## src/rtl/clk_div_ctrl_pkg.sv

```systemverilog
// Shared types and helpers for the clock-divider controller.
package clk_div_pkg;

  typedef enum logic [1:0] {
    IDLE,
    RUN,
    DRAIN
  } state_t;

  // Smallest ratio the divider datapath can produce.
  localparam int unsigned MIN_DIV = 2;

  // Number of high cycles in one period of ratio n (rounds up for odd n).
  function automatic int unsigned half_high(input int unsigned n);
    return (n >> 1) + (n & 32'd1);
  endfunction

endpackage

```

## src/rtl/clk_div_ctrl_if.sv

```systemverilog
// Ratio configuration channel: valid/ready transfer plus an error pulse.
interface clk_div_ctrl_if #(
  parameter int unsigned CW = 8
);

  logic          cfg_valid;
  logic [CW-1:0] cfg_div;
  logic          cfg_ready;
  logic          cfg_err;

  modport master (
    output cfg_valid,
    output cfg_div,
    input  cfg_ready,
    input  cfg_err
  );

  modport slave (
    input  cfg_valid,
    input  cfg_div,
    output cfg_ready,
    output cfg_err
  );

endinterface

```

## src/rtl/clk_div_ctrl_div_counter.sv

```systemverilog
// Period counter, active-ratio register and registered output decode.
// Outputs are registered from next-cycle values so they line up with cnt.
module div_counter
  import clk_div_pkg::*;
#(
  parameter int unsigned CW          = 8,
  parameter int unsigned DEFAULT_DIV = 3
) (
  input  logic          clk,
  input  logic          rst,
  input  logic          load,     // take ratio as cur_div at this edge
  input  logic          run,      // controller busy in the next cycle
  input  logic [CW-1:0] ratio,
  output logic [CW-1:0] cur_div,
  output logic          last,     // cnt is in the final cycle of the period
  output logic          div_out,
  output logic          odd_trim,
  output logic          div_tick
);

  logic          run_q;
  logic [CW-1:0] cnt;
  logic [CW-1:0] cnt_nxt;
  logic [CW-1:0] div_nxt;
  logic [CW-1:0] h_nxt;

  // Next counter value, next ratio and next high-phase length.
  always_comb begin
    last    = (cnt == cur_div - CW'(1));
    div_nxt = load ? ratio : cur_div;
    cnt_nxt = '0;
    if (run_q && !last) begin
      cnt_nxt = cnt + CW'(1);
    end
    h_nxt   = CW'(half_high(32'(div_nxt)));
  end

  // Counter, ratio and decoded outputs; reset aborts the period at once.
  always_ff @(posedge clk or posedge rst) begin
    if (rst) begin
      run_q    <= 1'b0;
      cnt      <= '0;
      cur_div  <= CW'(DEFAULT_DIV);
      div_out  <= 1'b0;
      odd_trim <= 1'b0;
      div_tick <= 1'b0;
    end else begin
      run_q    <= run;
      cnt      <= cnt_nxt;
      cur_div  <= div_nxt;
      div_out  <= run && (cnt_nxt < h_nxt);
      odd_trim <= run && div_nxt[0] && (cnt_nxt == h_nxt - CW'(1));
      div_tick <= run && (cnt_nxt == '0);
    end
  end

endmodule

```

## src/rtl/clk_div_ctrl.sv

```systemverilog
// Run-time controller for the integer clock divider: run/drain sequencing,
// ratio handshake and glitch-free ratio changes at period boundaries.
module clk_div_ctrl
  import clk_div_pkg::*;
#(
  parameter int unsigned CW          = 8,
  parameter int unsigned DEFAULT_DIV = 3
) (
  input  logic           clk,
  input  logic           rst,
  input  logic           en,
  clk_div_ctrl_if.slave  cfg,
  output logic [CW-1:0]  cur_div,
  output logic           div_out,
  output logic           odd_trim,
  output logic           div_tick,
  output logic           busy
);

  state_t        state;
  state_t        state_nxt;
  logic          pend_valid;
  logic [CW-1:0] pend_div;
  logic          last;
  logic          load;
  logic [CW-1:0] ratio;
  logic          take;
  logic          xfer;

  assign cfg.cfg_ready = !pend_valid;
  assign xfer          = cfg.cfg_valid && cfg.cfg_ready;
  assign take          = xfer && (cfg.cfg_div >= CW'(MIN_DIV));
  assign busy          = (state != IDLE);

  // State register.
  always_ff @(posedge clk or posedge rst) begin
    if (rst) begin
      state <= IDLE;
    end else begin
      state <= state_nxt;
    end
  end

  // Next state and ratio-load selection.
  always_comb begin
    state_nxt = state;
    load      = 1'b0;
    ratio     = cfg.cfg_div;
    unique case (state)
      IDLE:  if (en) state_nxt = RUN;
      RUN:   if (!en) state_nxt = DRAIN;
      DRAIN: begin
        if (en) begin
          state_nxt = RUN;
        end else if (last) begin
          state_nxt = IDLE;
        end
      end
      default: state_nxt = IDLE;
    endcase
    // Idle: a legal ratio takes effect immediately. Busy: only at a boundary,
    // either from the pending slot or from a transfer landing on that cycle.
    if (state == IDLE) begin
      load = take;
    end else if (last) begin
      if (pend_valid) begin
        load  = 1'b1;
        ratio = pend_div;
      end else begin
        load = take;
      end
    end
  end

  // Pending-ratio slot and illegal-ratio error pulse.
  always_ff @(posedge clk or posedge rst) begin
    if (rst) begin
      pend_valid  <= 1'b0;
      pend_div    <= '0;
      cfg.cfg_err <= 1'b0;
    end else begin
      cfg.cfg_err <= xfer && !take;
      if (busy && last && pend_valid) begin
        pend_valid <= 1'b0;
      end else if (busy && !last && take) begin
        pend_valid <= 1'b1;
        pend_div   <= cfg.cfg_div;
      end
    end
  end

  div_counter #(
    .CW          (CW),
    .DEFAULT_DIV (DEFAULT_DIV)
  ) u_counter (
    .clk      (clk),
    .rst      (rst),
    .load     (load),
    .run      (state_nxt != IDLE),
    .ratio    (ratio),
    .cur_div  (cur_div),
    .last     (last),
    .div_out  (div_out),
    .odd_trim (odd_trim),
    .div_tick (div_tick)
  );

endmodule

```

## src/flat_wrapper.sv

```systemverilog
// flat-port wrapper written by rule: the top's interface ports become plain ports
module clk_div_ctrl_flat import clk_div_pkg::*;
#(
  parameter int unsigned CW          = 8,
  parameter int unsigned DEFAULT_DIV = 3
)
  (clk, rst, en, cur_div, div_out, odd_trim, div_tick, busy, cfg_cfg_valid, cfg_cfg_div, cfg_cfg_ready, cfg_cfg_err);
  clk_div_ctrl_if #(.CW(CW)) cfg_i ();
  input  logic clk;
  input  logic rst;
  input  logic en;
  output logic [CW-1:0] cur_div;
  output logic div_out;
  output logic odd_trim;
  output logic div_tick;
  output logic busy;
  input wire logic [$bits(cfg_i.cfg_valid)-1:0] cfg_cfg_valid;
  input wire logic [$bits(cfg_i.cfg_div)-1:0] cfg_cfg_div;
  output wire logic [$bits(cfg_i.cfg_ready)-1:0] cfg_cfg_ready;
  output wire logic [$bits(cfg_i.cfg_err)-1:0] cfg_cfg_err;
  assign cfg_i.cfg_valid = cfg_cfg_valid;
  assign cfg_i.cfg_div = cfg_cfg_div;
  assign cfg_cfg_ready = cfg_i.cfg_ready;
  assign cfg_cfg_err = cfg_i.cfg_err;
  clk_div_ctrl #(.CW(CW), .DEFAULT_DIV(DEFAULT_DIV)) u_core (.clk(clk), .rst(rst), .en(en), .cfg(cfg_i), .cur_div(cur_div), .div_out(div_out), .odd_trim(odd_trim), .div_tick(div_tick), .busy(busy));
endmodule
```

## config.mk

```make
export PLATFORM = ihp-sg13g2
export DESIGN_NAME = clk_div_ctrl_flat
export DESIGN_NICKNAME = d
export VERILOG_FILES = /design/src/rtl/clk_div_ctrl_pkg.sv /design/src/rtl/clk_div_ctrl_if.sv /design/src/rtl/clk_div_ctrl_div_counter.sv /design/src/rtl/clk_div_ctrl.sv /design/src/flat_wrapper.sv
export SDC_FILE = /design/constraint.sdc
export NUM_CORES = 1
export LEC_CHECK = 0
export ABC_AREA = 1
export BUFFER_PORTS_ARGS = -buffer_cell sg13g2_buf_2
export CAP_MARGIN = 30
export CORE_ASPECT_RATIO = 0.6
export CORE_UTILIZATION = 25
export DETAILED_ROUTE_END_ITERATION = 8
export SETUP_SLACK_MARGIN = 0.3
export SYNTH_ARGS = -nofsm -noshare
export SYNTH_HDL_FRONTEND = slang
export SYNTH_SLANG_ARGS = --single-unit
```

## constraint.sdc

```tcl
create_clock -name clk -period 2.7 [get_ports clk]
set_input_delay 0.27 -clock clk [delete_from_list [all_inputs] [get_ports clk]]
set_output_delay 0.27 -clock clk [all_outputs]
set_load 0.05 [all_outputs]
```

Yosys cells after proc, flatten, opt, wreduce, memory -nomap -nowiden
Index checks and enable logic that the tools add are counted.
Word-level totals
  register bits: 32
  output and inout port bits: 14
  logic and storage cells: 57
Operators by class
  $add $sub $neg: 4
  order comparisons: 2
  equal/unequal tests: 4
  muxes and demuxes: 15
  bitwise operators: 1
  reduce and logical (&&, ||, !) cells: 21
Operator list (count)
  8-bit 2-to-1 mux: 5
  8-bit equality test: 2
  8-bit by 1-bit subtractor with 8-bit output, second input constant: 2
  1-bit logical AND: 12
  7-bit by 1-bit adder with 8-bit output: 1
  8-bit by 1-bit adder with 8-bit output, second input constant: 1
  8-bit by 2-bit >= comparator with 1-bit output, second input constant: 1
  8-bit logical NOT: 1
  8-bit < comparator: 1
  2-bit 2-to-1 mux: 4
  2-bit case mux with 3 select lines: 1
  2-bit nonzero test: 3
  1-bit 2-to-1 mux: 5
  1-bit logical NOT: 3
  2-bit by 1-bit equality test with 1-bit output, second input constant: 1
  2-bit equality test, second input constant: 1
  2-bit logical NOT: 1
  2-bit AND reduction: 1
  1-bit NOT: 1

Logic depth before layout (Yosys ltp)
Gate-level depths: netlist of the first run.
  word-level depth: 11
  depth in mapped cells: 27
  gate-level depth less buffers: 26

Modules after synthesis
A second synthesis of the first run with hierarchy kept.
Unflattened totals
  cell total of the unflattened synthesis: 286
  area, all modules: 3842.8 µm²
Modules (own cells, without submodules)
  div_counter: instances 1, cells each 209, area each 2654.4 µm², seq. area each 979.8 µm²
  clk_div_ctrl: instances 1, cells each 77, area each 1188.4 µm², seq. area each 587.9 µm²

Worst setup path after synthesis of the first run
Ideal clock, no wire load.
  kind: reg2reg
  start: register u_core.u_counter.cur_div[2]
  end: register u_core.u_counter.odd_trim
  library setup time: 0.126 ns
  arrival time: 2.102 ns
  required time: 2.574 ns
  path slack: 0.472 ns
  cell stages (with the launch flop): 26
  period minus slack after synthesis: 2.228 ns
  cells stage by stage: dfrbpq_1 > inv_1 > nand3_1 > nand2_1 > nand2_1 > nand2_1 > nand2_1 > nor2_1 > nand2_1 > nor2_2 > nand2_2 > a21oi_2 > inv_2 > buf_8 > nand2_1 > nand2_1 > xnor2_1 > inv_1 > a21oi_1 > nand2_1 > nor2_2 > nand2_1 > nor2b_1 > nand2b_1 > nand2_1 > nor3_2
On the way
  longest elaborated chain between the ends: 9
  elaborated cells between the ends (all ways): 19
  classes of those cells: add/sub (3); eq/ne (2); mux (9); reduce/logical (5)
RTL lines
  start, declared: line clk_div_ctrl_div_counter.sv:14  | output logic [CW-1:0] cur_div,
  start signal, assigned: line clk_div_ctrl_div_counter.sv:43  | cur_div <= CW'(DEFAULT_DIV);
  start signal, assigned: line clk_div_ctrl_div_counter.sv:50  | cur_div <= div_nxt;
  8-bit by 1-bit subtractor with 8-bit output: line clk_div_ctrl_div_counter.sv:29  | last = (cnt == cur_div - CW'(1));
  8-bit equality test: line clk_div_ctrl_div_counter.sv:29
  8-bit 2-to-1 mux or 1-bit 2-to-1 mux (tied branches): line clk_div_ctrl.sv:65  | end else if (last) begin
  8-bit 2-to-1 mux or 1-bit 2-to-1 mux (tied branches): line clk_div_ctrl.sv:63  | if (state == IDLE) begin
  8-bit 2-to-1 mux: line clk_div_ctrl_div_counter.sv:30  | div_nxt = load ? ratio : cur_div;
  7-bit by 1-bit adder with 8-bit output: line clk_div_ctrl_pkg.sv:15  | return (n >> 1) + (n & 32'd1);
  8-bit by 1-bit subtractor with 8-bit output: line clk_div_ctrl_div_counter.sv:52  | odd_trim <= run && div_nxt[0] && (cnt_nxt == h_nxt - CW'(1));
  8-bit equality test: line clk_div_ctrl_div_counter.sv:52
  1-bit logical AND *: line clk_div_ctrl_div_counter.sv:52
  end signal, assigned: line clk_div_ctrl_div_counter.sv:52
  end, declared: line clk_div_ctrl_div_counter.sv:17  | output logic odd_trim,
Every way passes the cells marked *; elsewhere a longest branch is shown, timed or not.
A chain may end at the register's enable or synchronous reset.

Worst setup path in the final report of the first run
  start: register u_core.u_counter.cur_div[0]
  end: register u_core.u_counter.odd_trim
The elaborated chain is that of the path after synthesis.

==> results of run 1 <==
==> repair_timing <==
item                       in CTS  in global routing
setup endpoints to repair       2                  2
pin swaps                       9                 36
resized for setup               9                 32
setup buffers                   9                 32
==> flip-flops by register name, summed over array words and instances, names as in the netlist <==
name	flops
u_core.pend_div	8
u_core.u_counter.cnt	8
u_core.u_counter.cur_div	8
u_core.state	2
u_core.cfg.cfg_err	1
u_core.pend_valid	1
u_core.u_counter.div_out	1
u_core.u_counter.div_tick	1
u_core.u_counter.odd_trim	1
u_core.u_counter.run_q	1
==> power groups by stage <==
stage	sequential (uW)	clock, uW	combinational [uW]
after global placement	851	0	682
after global routing	863	404	929
after detailed placement	854	0	682
after CTS	854	383	706
final	854	376	845
after floorplan	907	0	447
==> routing by layer <==
layer | global-route usage [%] | vias up | share of wire [%]
Metal5 | 0 | - | 0
Metal4 | 0 | 0 | 2.0
Metal3 | 9.27 | 50 | 53
Metal2 | 8.13 | 969 | 45
Metal1 | - | 1132 | -
==> how the worst max path moves through the flow <==
stage                                                from                                   to  slack [ns]  depth (start not counted)
floorplan           u_core.u_counter.cur_div[2]$_DFF_PP0_  u_core.u_counter.odd_trim$_DFF_PP0_        0.47                         25
global placement    u_core.u_counter.cur_div[2]$_DFF_PP0_  u_core.u_counter.odd_trim$_DFF_PP0_        0.14                         23
detailed placement  u_core.u_counter.cur_div[2]$_DFF_PP0_  u_core.u_counter.odd_trim$_DFF_PP0_        0.11                         23
CTS                 u_core.u_counter.cur_div[0]$_DFF_PP1_  u_core.u_counter.odd_trim$_DFF_PP0_        0.31                         22
global route        u_core.u_counter.cur_div[0]$_DFF_PP1_  u_core.u_counter.odd_trim$_DFF_PP0_        0.03                         24
finish              u_core.u_counter.cur_div[0]$_DFF_PP1_  u_core.u_counter.odd_trim$_DFF_PP0_        0.21                         24
==> metrics by stage <==
stage	cells	area, sq um	setup slack [ns]	total power [uW]
after global routing	377	4740	0.0321	2200
final	377	4740	0.209	2080
after detailed placement	327	4040	0.108	1540
after global placement	327	4040	0.143	1530
after CTS	345	4370	0.305	1940
after floorplan	298	3800	0.472	1350
==> worst register-to-register path, stage by stage (launching register included) <==
cell and delay [ns]:
sg13g2_dfrbpq_2 0.21, sg13g2_nand2_2 0.08, sg13g2_nor3_2 0.14, sg13g2_buf_2 0.13, sg13g2_xnor2_1 0.09, sg13g2_nand2_1 0.08, sg13g2_nand2_2 0.04, sg13g2_nand2_2 0.06
sg13g2_nor2_2 0.10, sg13g2_nand2_2 0.08, sg13g2_a21oi_2 0.11, sg13g2_buf_1 0.11, sg13g2_nand2_1 0.09, sg13g2_nand2_2 0.07, sg13g2_nand2_2 0.07, sg13g2_nor3_2 0.15
sg13g2_nand3_1 0.13, sg13g2_buf_2 0.11, sg13g2_buf_1 0.06, sg13g2_nand3b_1 0.07, sg13g2_buf_1 0.11, sg13g2_a21oi_2 0.06, sg13g2_nor2_2 0.07, sg13g2_nand2_2 0.06
sg13g2_nor3_2 0.08
==> layout by cell type, fill, tap and decap left out, types with 9 or more instances in the layout <==
cell | synthesis | routed
sg13g2_buf_8 | 1 | 11
sg13g2_buf_1 | 2 | 39
sg13g2_nand2_1 | 80 | 63
sg13g2_dfrbpq_1 | 32 | 29
sg13g2_nand2_2 | 9 | 26
sg13g2_nor2_1 | 24 | 20
sg13g2_nand4_1 | 9 | 9
sg13g2_o21ai_1 | 12 | 12
sg13g2_buf_2 | 1 | 31
sg13g2_nand3_1 | 20 | 20
sg13g2_inv_1 | 46 | 43
==> kinds of logic (layout without fill, tap and decap cells) <==
family,after synthesis,after routing,synth area share (%)
compound gates,28,28,7.06
xor+xnor,9,9,3.44
simple gates,174,174,38.6
buf+inv,52,131,8.21
mux,3,3,1.43
flops,32,32,41.2
==> cell type report <==
cell class	instances	area, sq um
fill	979	9670
multi-input combinational	214	2040
sequential	32	1570
timing repair buffer	74	640
inverter	48	274
clock buffer	9	212
==> impl_metrics.toml, run 1 <==
[status]
run_status = "finished clean"

[clock_network]
max-clock-path-buffers = 2
cts.clk_slew.worst_paths_ns = 0.03
clkLatencyLatePin_ns = 0.17
cts_tree = "done"
htree_num_levels = 3
clk_root_buffer_cell = "sg13g2_buf_8"
cts_made_buffers = 9
cts_hold_repair.buffers = 0
tritoncts_num_sinks = 32

[final_layout]
area_growth_syn_to_layout_pct = 24.7
final_layout_size_suffix_gt1_share_pct = 26.0
num_antenna_cells = 0
util_after_layout_pct = 32.9
num-nets-final = 391

[sta]
pins_over_their_fanout_limit = 0
final.min_clock_period_ns = 2.49
final-hold-violation-count = 0
holdWs_ns = 0.246
final_max_slew_viol_count = 0
totalNegativeSetupSlack_ns = 0
max_freq_mhz = 401
grt_setup_unrepaired = "true"
clock-skew-final_ns = 0.00255
normalized_max_slew_margin_pct = 87.8
finalSetupViolations = 0
timing_worst_slew_pin_value_ns = 0.305
fin_crit_sh_pct = 92.2

[die]
die_width_um = 194
initial_utilization_pct = 26.4
floorplan.die_area_sq_mm = 0.0254
die_height_um = 131
core_area_sq_mm = 0.0144
boundaryPins = 26
taps = 0
core.rowCount = 24

[min_path]
worstHoldPathCells = 2
holdPathEnd = "u_core.state[1]$_DFF_PP0_"
hold_path_startpoint = "en"
hold_path.class = "in -> reg"

[setup_path]
crit_path_category = "reg -> reg"
crit_path_max_incr_delay_ns = 0.21
critPathTopFamily = "simple AND/OR/NAND/NOR gates"
reg_to_reg_endpoint = "u_core.u_counter.odd_trim$_DFF_PP0_"
worstPathMaxFanout = 6
worst-endpoint-arrival_ns = 2.53
critPathSlowestCell = "sg13g2_dfrbpq_2"
worst_path_most_repeated_cell = "sg13g2_nand2_2"
reg2reg_setup_slack_ns = 0.21
cp_cell_sequence = "nand2_2 > nor3_2 > buf_2 > xnor2_1 > nand2_1 > nand2_2 > nand2_2 > nor2_2 > nand2_2 > a21oi_2 > buf_1 > nand2_1 > nand2_2 > nand2_2 > nor3_2 > nand3_1 > buf_2 > buf_1 > nand3b_1 > buf_1 > a21oi_2 > nor2_2 > nand2_2 > nor3_2"
cp_data_required_time_ns = 2.74
worstSetupEndpointType = "flip-flop"
timing.rr.start = "u_core.u_counter.cur_div[0]$_DFF_PP1_"
timing.reg2reg.worst_path_depth = 24
critical_path.n_buffers_inverters = 5
startpoint_type = "flip-flop"

[power_and_ir_drop]
p_switching_uw = 738
power_frac_seq_pct = 41.2
fraction_of_power_spent_switching_nets_pct = 35.5
max-vdd-ir-drop_v = 0.00512
clockPowerShare_pct = 18.1
static-leakage-power_uw = 0.623
cell_internal_pwr_uw = 1340
power-per-cell-area_mw_per_mm2 = 438
power_frac_comb_pct = 40.7

[routing]
antenna_violation_net_count_after_detailed_routing = 0
remaining_drc_errors = 0
initialDrtViolationCount = 86
route.metal4.wl_um = 174
routedLengthmetal2_mm = 3.94
routed_wire_length_per_instance_um = 23.2
detailroute.via_count = 2151
drt_wl_total_mm = 8.73
routed_via_density = 5.71
drt-pass1-iter-count = 4
metal3_wirelength_mm = 4.61

[grt]
gr-usage-all-layers_pct = 4.40
grt_start_max_net_pins = 9
grt_first_pass_wirelength_mm = 12.7
globalRoute.totalOverflow = 0
first_global_vias = 2121
number_of_antenna_violations_at_the_first_check_in_global_routing = 0

[logic_synthesis]
seq_area_frac_synth_pct = 41.2
synthesis.nets = 310
postSynthCellCount = 298
ys_flop_type = "sg13g2_dfrbpq_1"
synthesized_area_per_cell_sq_um = 12.8
ys_warn_count = 1
yosysMostFrequentCell = "sg13g2_nand2_1"
synth.top_cell.area_share_pct = 41.2
synth_register_bits = 32
yosysTopAreaCell = "sg13g2_dfrbpq_1"
synth_commonest_cells = "sg13g2_nand2_1, sg13g2_inv_1, sg13g2_dfrbpq_1"
netlist_top_cells_area = "sg13g2_dfrbpq_1, sg13g2_nand2_1, sg13g2_inv_1"
syn_area_sq_mm = 0.00380
synthDistinctLibCells = 29

[placement]
dpl.hpwl_mm = 6.42
globalplace.congestion = 0.494
buffer_ports.inserted = 25

[run]
max_cap_violation_count = 0
Power figures use the tool's default switching activity.
==> inputs of run 2 (changes only) <==
Settings changed: MAX_ROUTING_LAYER set to Metal4.
==> impl_metrics.toml, run 2 (synthesized netlist as in run 1, its figures left out) <==
[power_and_ir_drop]
cell_internal_pwr_uw = 1350
max-vdd-ir-drop_v = 0.00512
power-per-cell-area_mw_per_mm2 = 438
clockPowerShare_pct = 18.0
total_design_power_uw = 2080
power_frac_comb_pct = 41.0
power_frac_seq_pct = 41.0
p_switching_uw = 735
static-leakage-power_uw = 0.622
fraction_of_power_spent_switching_nets_pct = 35.3

[sta]
grt_setup_unrepaired = "true"
final_max_slew_viol_count = 0
timing_worst_slew_pin_value_ns = 0.324
fin_crit_sh_pct = 92.6
max_freq_mhz = 400
totalNegativeSetupSlack_ns = 0
finalSetupViolations = 0
clock-skew-final_ns = 0.00240
normalized_max_slew_margin_pct = 87.1
final.min_clock_period_ns = 2.50
layout_setup_ws_ns = 0.199
final-hold-violation-count = 0
pins_over_their_fanout_limit = 0

[die]
floorplan.die_area_sq_mm = 0.0254
core_area_sq_mm = 0.0144
taps = 0
die_height_um = 131
boundaryPins = 26
die_width_um = 194
initial_utilization_pct = 26.4
core.rowCount = 24

[setup_path]
crit_path_category = "reg -> reg"
worstPathMaxFanout = 6
startpoint_type = "flip-flop"
worstSetupEndpointType = "flip-flop"
worst-endpoint-arrival_ns = 2.54
cp_data_required_time_ns = 2.74

[final_layout]
area_growth_syn_to_layout_pct = 25.1
nFillCells = 978
num-nets-final = 391
num_antenna_cells = 0
largest_registers = "u_core.pend_div (8), u_core.u_counter.cnt (8), u_core.u_counter.cur_div (8)"
multi_input_area_sq_mm = 0.00204
final-seq-area_sq_mm = 0.00157
final_layout_size_suffix_gt1_share_pct = 26.0
design_area_sq_mm = 0.00476
layout_common_cells = "sg13g2_nand2_1, sg13g2_inv_1, sg13g2_buf_1"
layout.cells.most_common = "sg13g2_nand2_1"

[grt]
grt_first_pass_wirelength_mm = 12.7
globalRoute.totalOverflow = 0
gr-usage-all-layers_pct = 6.07
grt_start_max_net_pins = 9
first_global_vias = 2127
number_of_antenna_violations_at_the_first_check_in_global_routing = 0

[routing]
drt-pass1-iter-count = 4
routed_via_density = 5.72
metal3_wirelength_mm = 4.61
route.metal4.wl_um = 172
drt_wl_total_mm = 8.73
remaining_drc_errors = 0
routedLengthmetal2_mm = 3.96
detailroute.via_count = 2158
antenna_violation_net_count_after_detailed_routing = 0
routed_wire_length_per_instance_um = 23.2
initialDrtViolationCount = 87

[placement]
buffer_ports.inserted = 25
dpl_worst_slack_ns = 0.108
globalplace.congestion = 0.610
dpl.hpwl_mm = 6.42
place_area_sq_mm = 0.00404

[clock_network]
cts_tree = "done"
max-clock-path-buffers = 2
cts_made_buffers = 9
cts.clk_slew.worst_paths_ns = 0.03
clk_root_buffer_cell = "sg13g2_buf_8"
htree_num_levels = 3
clkLatencyLatePin_ns = 0.17
cts_hold_repair.buffers = 0
tritoncts_num_sinks = 32

[run]
max_cap_violation_count = 0

[status]
run_status = "finished clean"

[min_path]
hold_path.class = "in -> reg"
## run 2: repair_timing
action	4_1_cts	5_1_grt
setup endpoints to repair	2	2
endpoints found under the hold margin	0	0
setup buffers	9	32
pin swaps	9	36
resized for setup	9	31
## run 2: worst paths after layout
path,cells past startpoint,startpoint,slack (ns),endpoint
setup / recovery,24,u_core.u_counter.cur_div[0]$_DFF_PP1_,0.20,u_core.u_counter.odd_trim$_DFF_PP0_
hold / removal,2,en,0.25,u_core.state[1]$_DFF_PP0_
setup reg to reg,24,u_core.u_counter.cur_div[0]$_DFF_PP1_,0.20,u_core.u_counter.odd_trim$_DFF_PP0_
hold reg to reg,2,u_core.pend_div[7]$_DFFE_PP0P_,0.29,u_core.pend_div[7]$_DFFE_PP0P_
max in group asynchronous,4,rst,1.73,u_core.u_counter.cnt[7]$_DFF_PP0_
min in group asynchronous,2,rst,0.46,u_core.pend_div[2]$_DFFE_PP0P_
## run 2: power by group through the flow
stage / Sequential, uW / Clock [uW] / Combinational (uW)
after floorplan: 907 / 0 / 447
after global placement: 851 / 0 / 682
after detailed placement: 854 / 0 / 682
after CTS: 854 / 383 / 706
after global routing: 862 / 404 / 941
final: 854 / 375 / 855
## run 2: area by class of cell
type                       count  share of cell area, %
clock buffer                   9                   4.46
inverter                      48                   5.72
multi-input combinational    214                   42.9
sequential                    32                   33.1
timing repair buffer          74                   13.8
## run 2: stage by stage
stage	hold WS [ns]	util [%]	cells
3_5_place_dp	0.286	28.0	327
3_3_place_gp	0.282	28.0	327
6_report	0.247	33.0	377
5_1_grt	0.242	33.0	377
4_1_cts	0.239	30.3	345
2_1_floorplan	0.266	-	298
## run 2: metal layers
layer	global-route usage, %	part of all wire [%]
Metal3	9.29	53
Metal4	0	2.0
Metal5	-	0
Metal2	8.15	45
## run 2: worst max-delay path: stages (launching register included)
cell and delay [ns]:
sg13g2_dfrbpq_2 0.21, sg13g2_nand2_2 0.08, sg13g2_nor3_2 0.15, sg13g2_buf_2 0.13
sg13g2_xnor2_1 0.10, sg13g2_nand2_1 0.08, sg13g2_nand2_2 0.04, sg13g2_nand2_2 0.06
sg13g2_nor2_2 0.10, sg13g2_nand2_2 0.08, sg13g2_a21oi_2 0.11, sg13g2_buf_1 0.11
sg13g2_nand2_1 0.09, sg13g2_nand2_2 0.07, sg13g2_nand2_2 0.08, sg13g2_nor3_2 0.14
sg13g2_nand3_1 0.13, sg13g2_buf_2 0.11, sg13g2_buf_1 0.06, sg13g2_nand3b_1 0.07
sg13g2_buf_1 0.10, sg13g2_a21oi_2 0.06, sg13g2_nor2_2 0.07, sg13g2_nand2_2 0.06
sg13g2_nor3_2 0.08
==> inputs of run 3 (changes only) <==
Settings changed: PLACE_DENSITY set to 0.45.
==> impl_metrics.toml, run 3 (synthesized netlist as in run 1, its figures left out) <==
[grt]
number_of_antenna_violations_at_the_first_check_in_global_routing = 0
globalRoute.totalOverflow = 0
grt_first_pass_wirelength_mm = 13.0
gr-usage-all-layers_pct = 6.39
first_global_vias = 2172
grt_start_max_net_pins = 9

[clock_network]
clk_root_buffer_cell = "sg13g2_buf_8"
cts.clk_slew.worst_paths_ns = 0.03
clkLatencyLatePin_ns = 0.18
cts_tree = "done"
tritoncts_num_sinks = 32
cts_made_buffers = 9
max-clock-path-buffers = 2
htree_num_levels = 3
cts_hold_repair.buffers = 0

[routing]
remaining_drc_errors = 0
routed_wire_length_per_instance_um = 22.8
initialDrtViolationCount = 62
drt-pass1-iter-count = 4
drt_wl_total_mm = 8.63
detailroute.via_count = 2074
antenna_violation_net_count_after_detailed_routing = 0
routed_via_density = 5.49

[placement]
number_of_placed_instances_taps_included = 331
globalplace.congestion = 0.589
dpl.hpwl_mm = 6.78
buffer_ports.inserted = 25

[sta]
pins_over_their_fanout_limit = 0
normalized_max_slew_margin_pct = 85.2
fin_crit_sh_pct = 88.3
finalSetupViolations = 0
grt_setup_unrepaired = "true"
max_freq_mhz = 419
timing_worst_slew_pin_value_ns = 0.371
final.min_clock_period_ns = 2.38
clock-skew-final_ns = 0.00433
totalNegativeSetupSlack_ns = 0
final-hold-violation-count = 0
final_max_slew_viol_count = 0

[final_layout]
instances_no_fill = 378
num-nets-final = 392
layout.cells.most_common = "sg13g2_nand2_1"
layout_common_cells = "sg13g2_nand2_1, sg13g2_inv_1, sg13g2_buf_1"
num_antenna_cells = 0
final_layout_size_suffix_gt1_share_pct = 22.0
area_growth_syn_to_layout_pct = 22.5
largest_registers = "u_core.pend_div (8), u_core.u_counter.cnt (8), u_core.u_counter.cur_div (8)"

[die]
core_area_sq_mm = 0.0144
die_width_um = 194
core.rowCount = 24
die_height_um = 131
initial_utilization_pct = 26.4
floorplan.die_area_sq_mm = 0.0254
boundaryPins = 26
taps = 0

[min_path]
worstHoldPathCells = 2
hold_path.class = "in -> reg"

[setup_path]
startpoint_type = "flip-flop"
timing.reg2reg.worst_path_depth = 24
reg_to_reg_endpoint = "u_core.u_counter.odd_trim$_DFF_PP0_"
worstPathMaxFanout = 5
crit_path_category = "reg -> reg"
critPathCapture = "u_core.u_counter.odd_trim$_DFF_PP0_"
timing.critical_path.from = "u_core.u_counter.cur_div[2]$_DFF_PP0_"
cp_data_required_time_ns = 2.75
timing.rr.start = "u_core.u_counter.cur_div[2]$_DFF_PP0_"
worst-endpoint-arrival_ns = 2.43
worstSetupEndpointType = "flip-flop"
reg2reg_setup_slack_ns = 0.32

[power_and_ir_drop]
max-vdd-ir-drop_v = 0.00408
cell_internal_pwr_uw = 1330
power_frac_seq_pct = 41.8
fraction_of_power_spent_switching_nets_pct = 34.9
power_frac_comb_pct = 39.5
static-leakage-power_uw = 0.623
clockPowerShare_pct = 18.7
p_switching_uw = 713
power-per-cell-area_mw_per_mm2 = 439

[status]
run_status = "finished clean"

[run]
max_cap_violation_count = 0
==> run 3: cell types whose count changed in the layout (fill, tap and decap cells not counted), sizes merged <==
cell | before | now
buf | 83 | 84
==> run 3: layer usage <==
layer / routed length, um / up-vias / track usage (%)
Metal2: 3700 / 919 / 8.40
Metal4: 70 / 0 / 0
Metal3: 4860 / 20 / 9.91
Metal5: 0 / - / -
Metal1: - / 1135 / -
==> run 3: area by class of cell <==
cell class / count / area, sq um
clock buffers: 9 / 212
fillers: 998 / 9750
inverters: 48 / 272
multi-input cells: 214 / 1980
flip-flops and latches: 32 / 1570
repair buffers: 75 / 619
==> run 3: worst min-delay path by stage <==
stage	startpoint	slack, ns	to
final	en	0.23	u_core.state[1]$_DFF_PP0_
after global routing	en	0.23	u_core.state[1]$_DFF_PP0_
after CTS	en	0.22	u_core.state[1]$_DFF_PP0_
after detailed placement	u_core.pend_div[7]$_DFFE_PP0P_	0.28	u_core.pend_div[7]$_DFFE_PP0P_
after global placement	u_core.pend_div[5]$_DFFE_PP0P_	0.28	u_core.pend_div[5]$_DFFE_PP0P_
after floorplan	u_core.pend_div[4]$_DFFE_PP0P_	0.27	u_core.pend_div[4]$_DFFE_PP0P_
==> run 3: metrics by stage <==
step                      power (uW)  util (%)  setup slack (ns)  cell area [sq um]  hold WS (ns)
after floorplan                 1350         -             0.472               3800         0.266
after global placement          1550      28.3            0.0871               4070         0.279
after detailed placement        1540      28.3            0.0729               4070         0.282
after CTS                       1960      30.8             0.302               4430         0.218
after global routing            2160      32.3             0.106               4660         0.226
final                           2040      32.3             0.316               4660         0.234
==> run 3: timing repair <==
item / 4_1_cts / 5_1_grt
setup endpoints to repair: 2 / 2
gates resized for setup: 7 / 18
pin swaps: 11 / 30
setup buffers: 17 / 21
==> run 3: worst max-delay path: stages (launching register included) <==
cell and delay (ns):
sg13g2_dfrbpq_2 0.21, sg13g2_inv_2 0.04, sg13g2_nand3_1 0.08, sg13g2_buf_1 0.09, sg13g2_nand3_1 0.09, sg13g2_nand2_1 0.08
sg13g2_nand2_2 0.06, sg13g2_nor2_1 0.07, sg13g2_nand2_1 0.07, sg13g2_nor2_2 0.10, sg13g2_nand3_1 0.12, sg13g2_buf_2 0.12
sg13g2_buf_1 0.09, sg13g2_buf_1 0.10, sg13g2_a21oi_1 0.10, sg13g2_a22oi_1 0.14, sg13g2_nand3_1 0.07, sg13g2_buf_2 0.10
sg13g2_buf_1 0.08, sg13g2_nand3b_1 0.12, sg13g2_nand3_1 0.06, sg13g2_nand2_1 0.06, sg13g2_nor2_2 0.07, sg13g2_nand2_2 0.05
sg13g2_nor3_2 0.08
==> run 3: power by group through the flow <==
| stage | combinational (uW) | clock (uW) | sequential (uW) |
|---|---|---|---|
| 2_1_floorplan | 447 | 0 | 907 |
| 4_1_cts | 722 | 387 | 852 |
| 6_report | 808 | 382 | 854 |
| 5_1_grt | 892 | 406 | 861 |
| 3_3_place_gp | 698 | 0 | 852 |
| 3_5_place_dp | 689 | 0 | 853 |
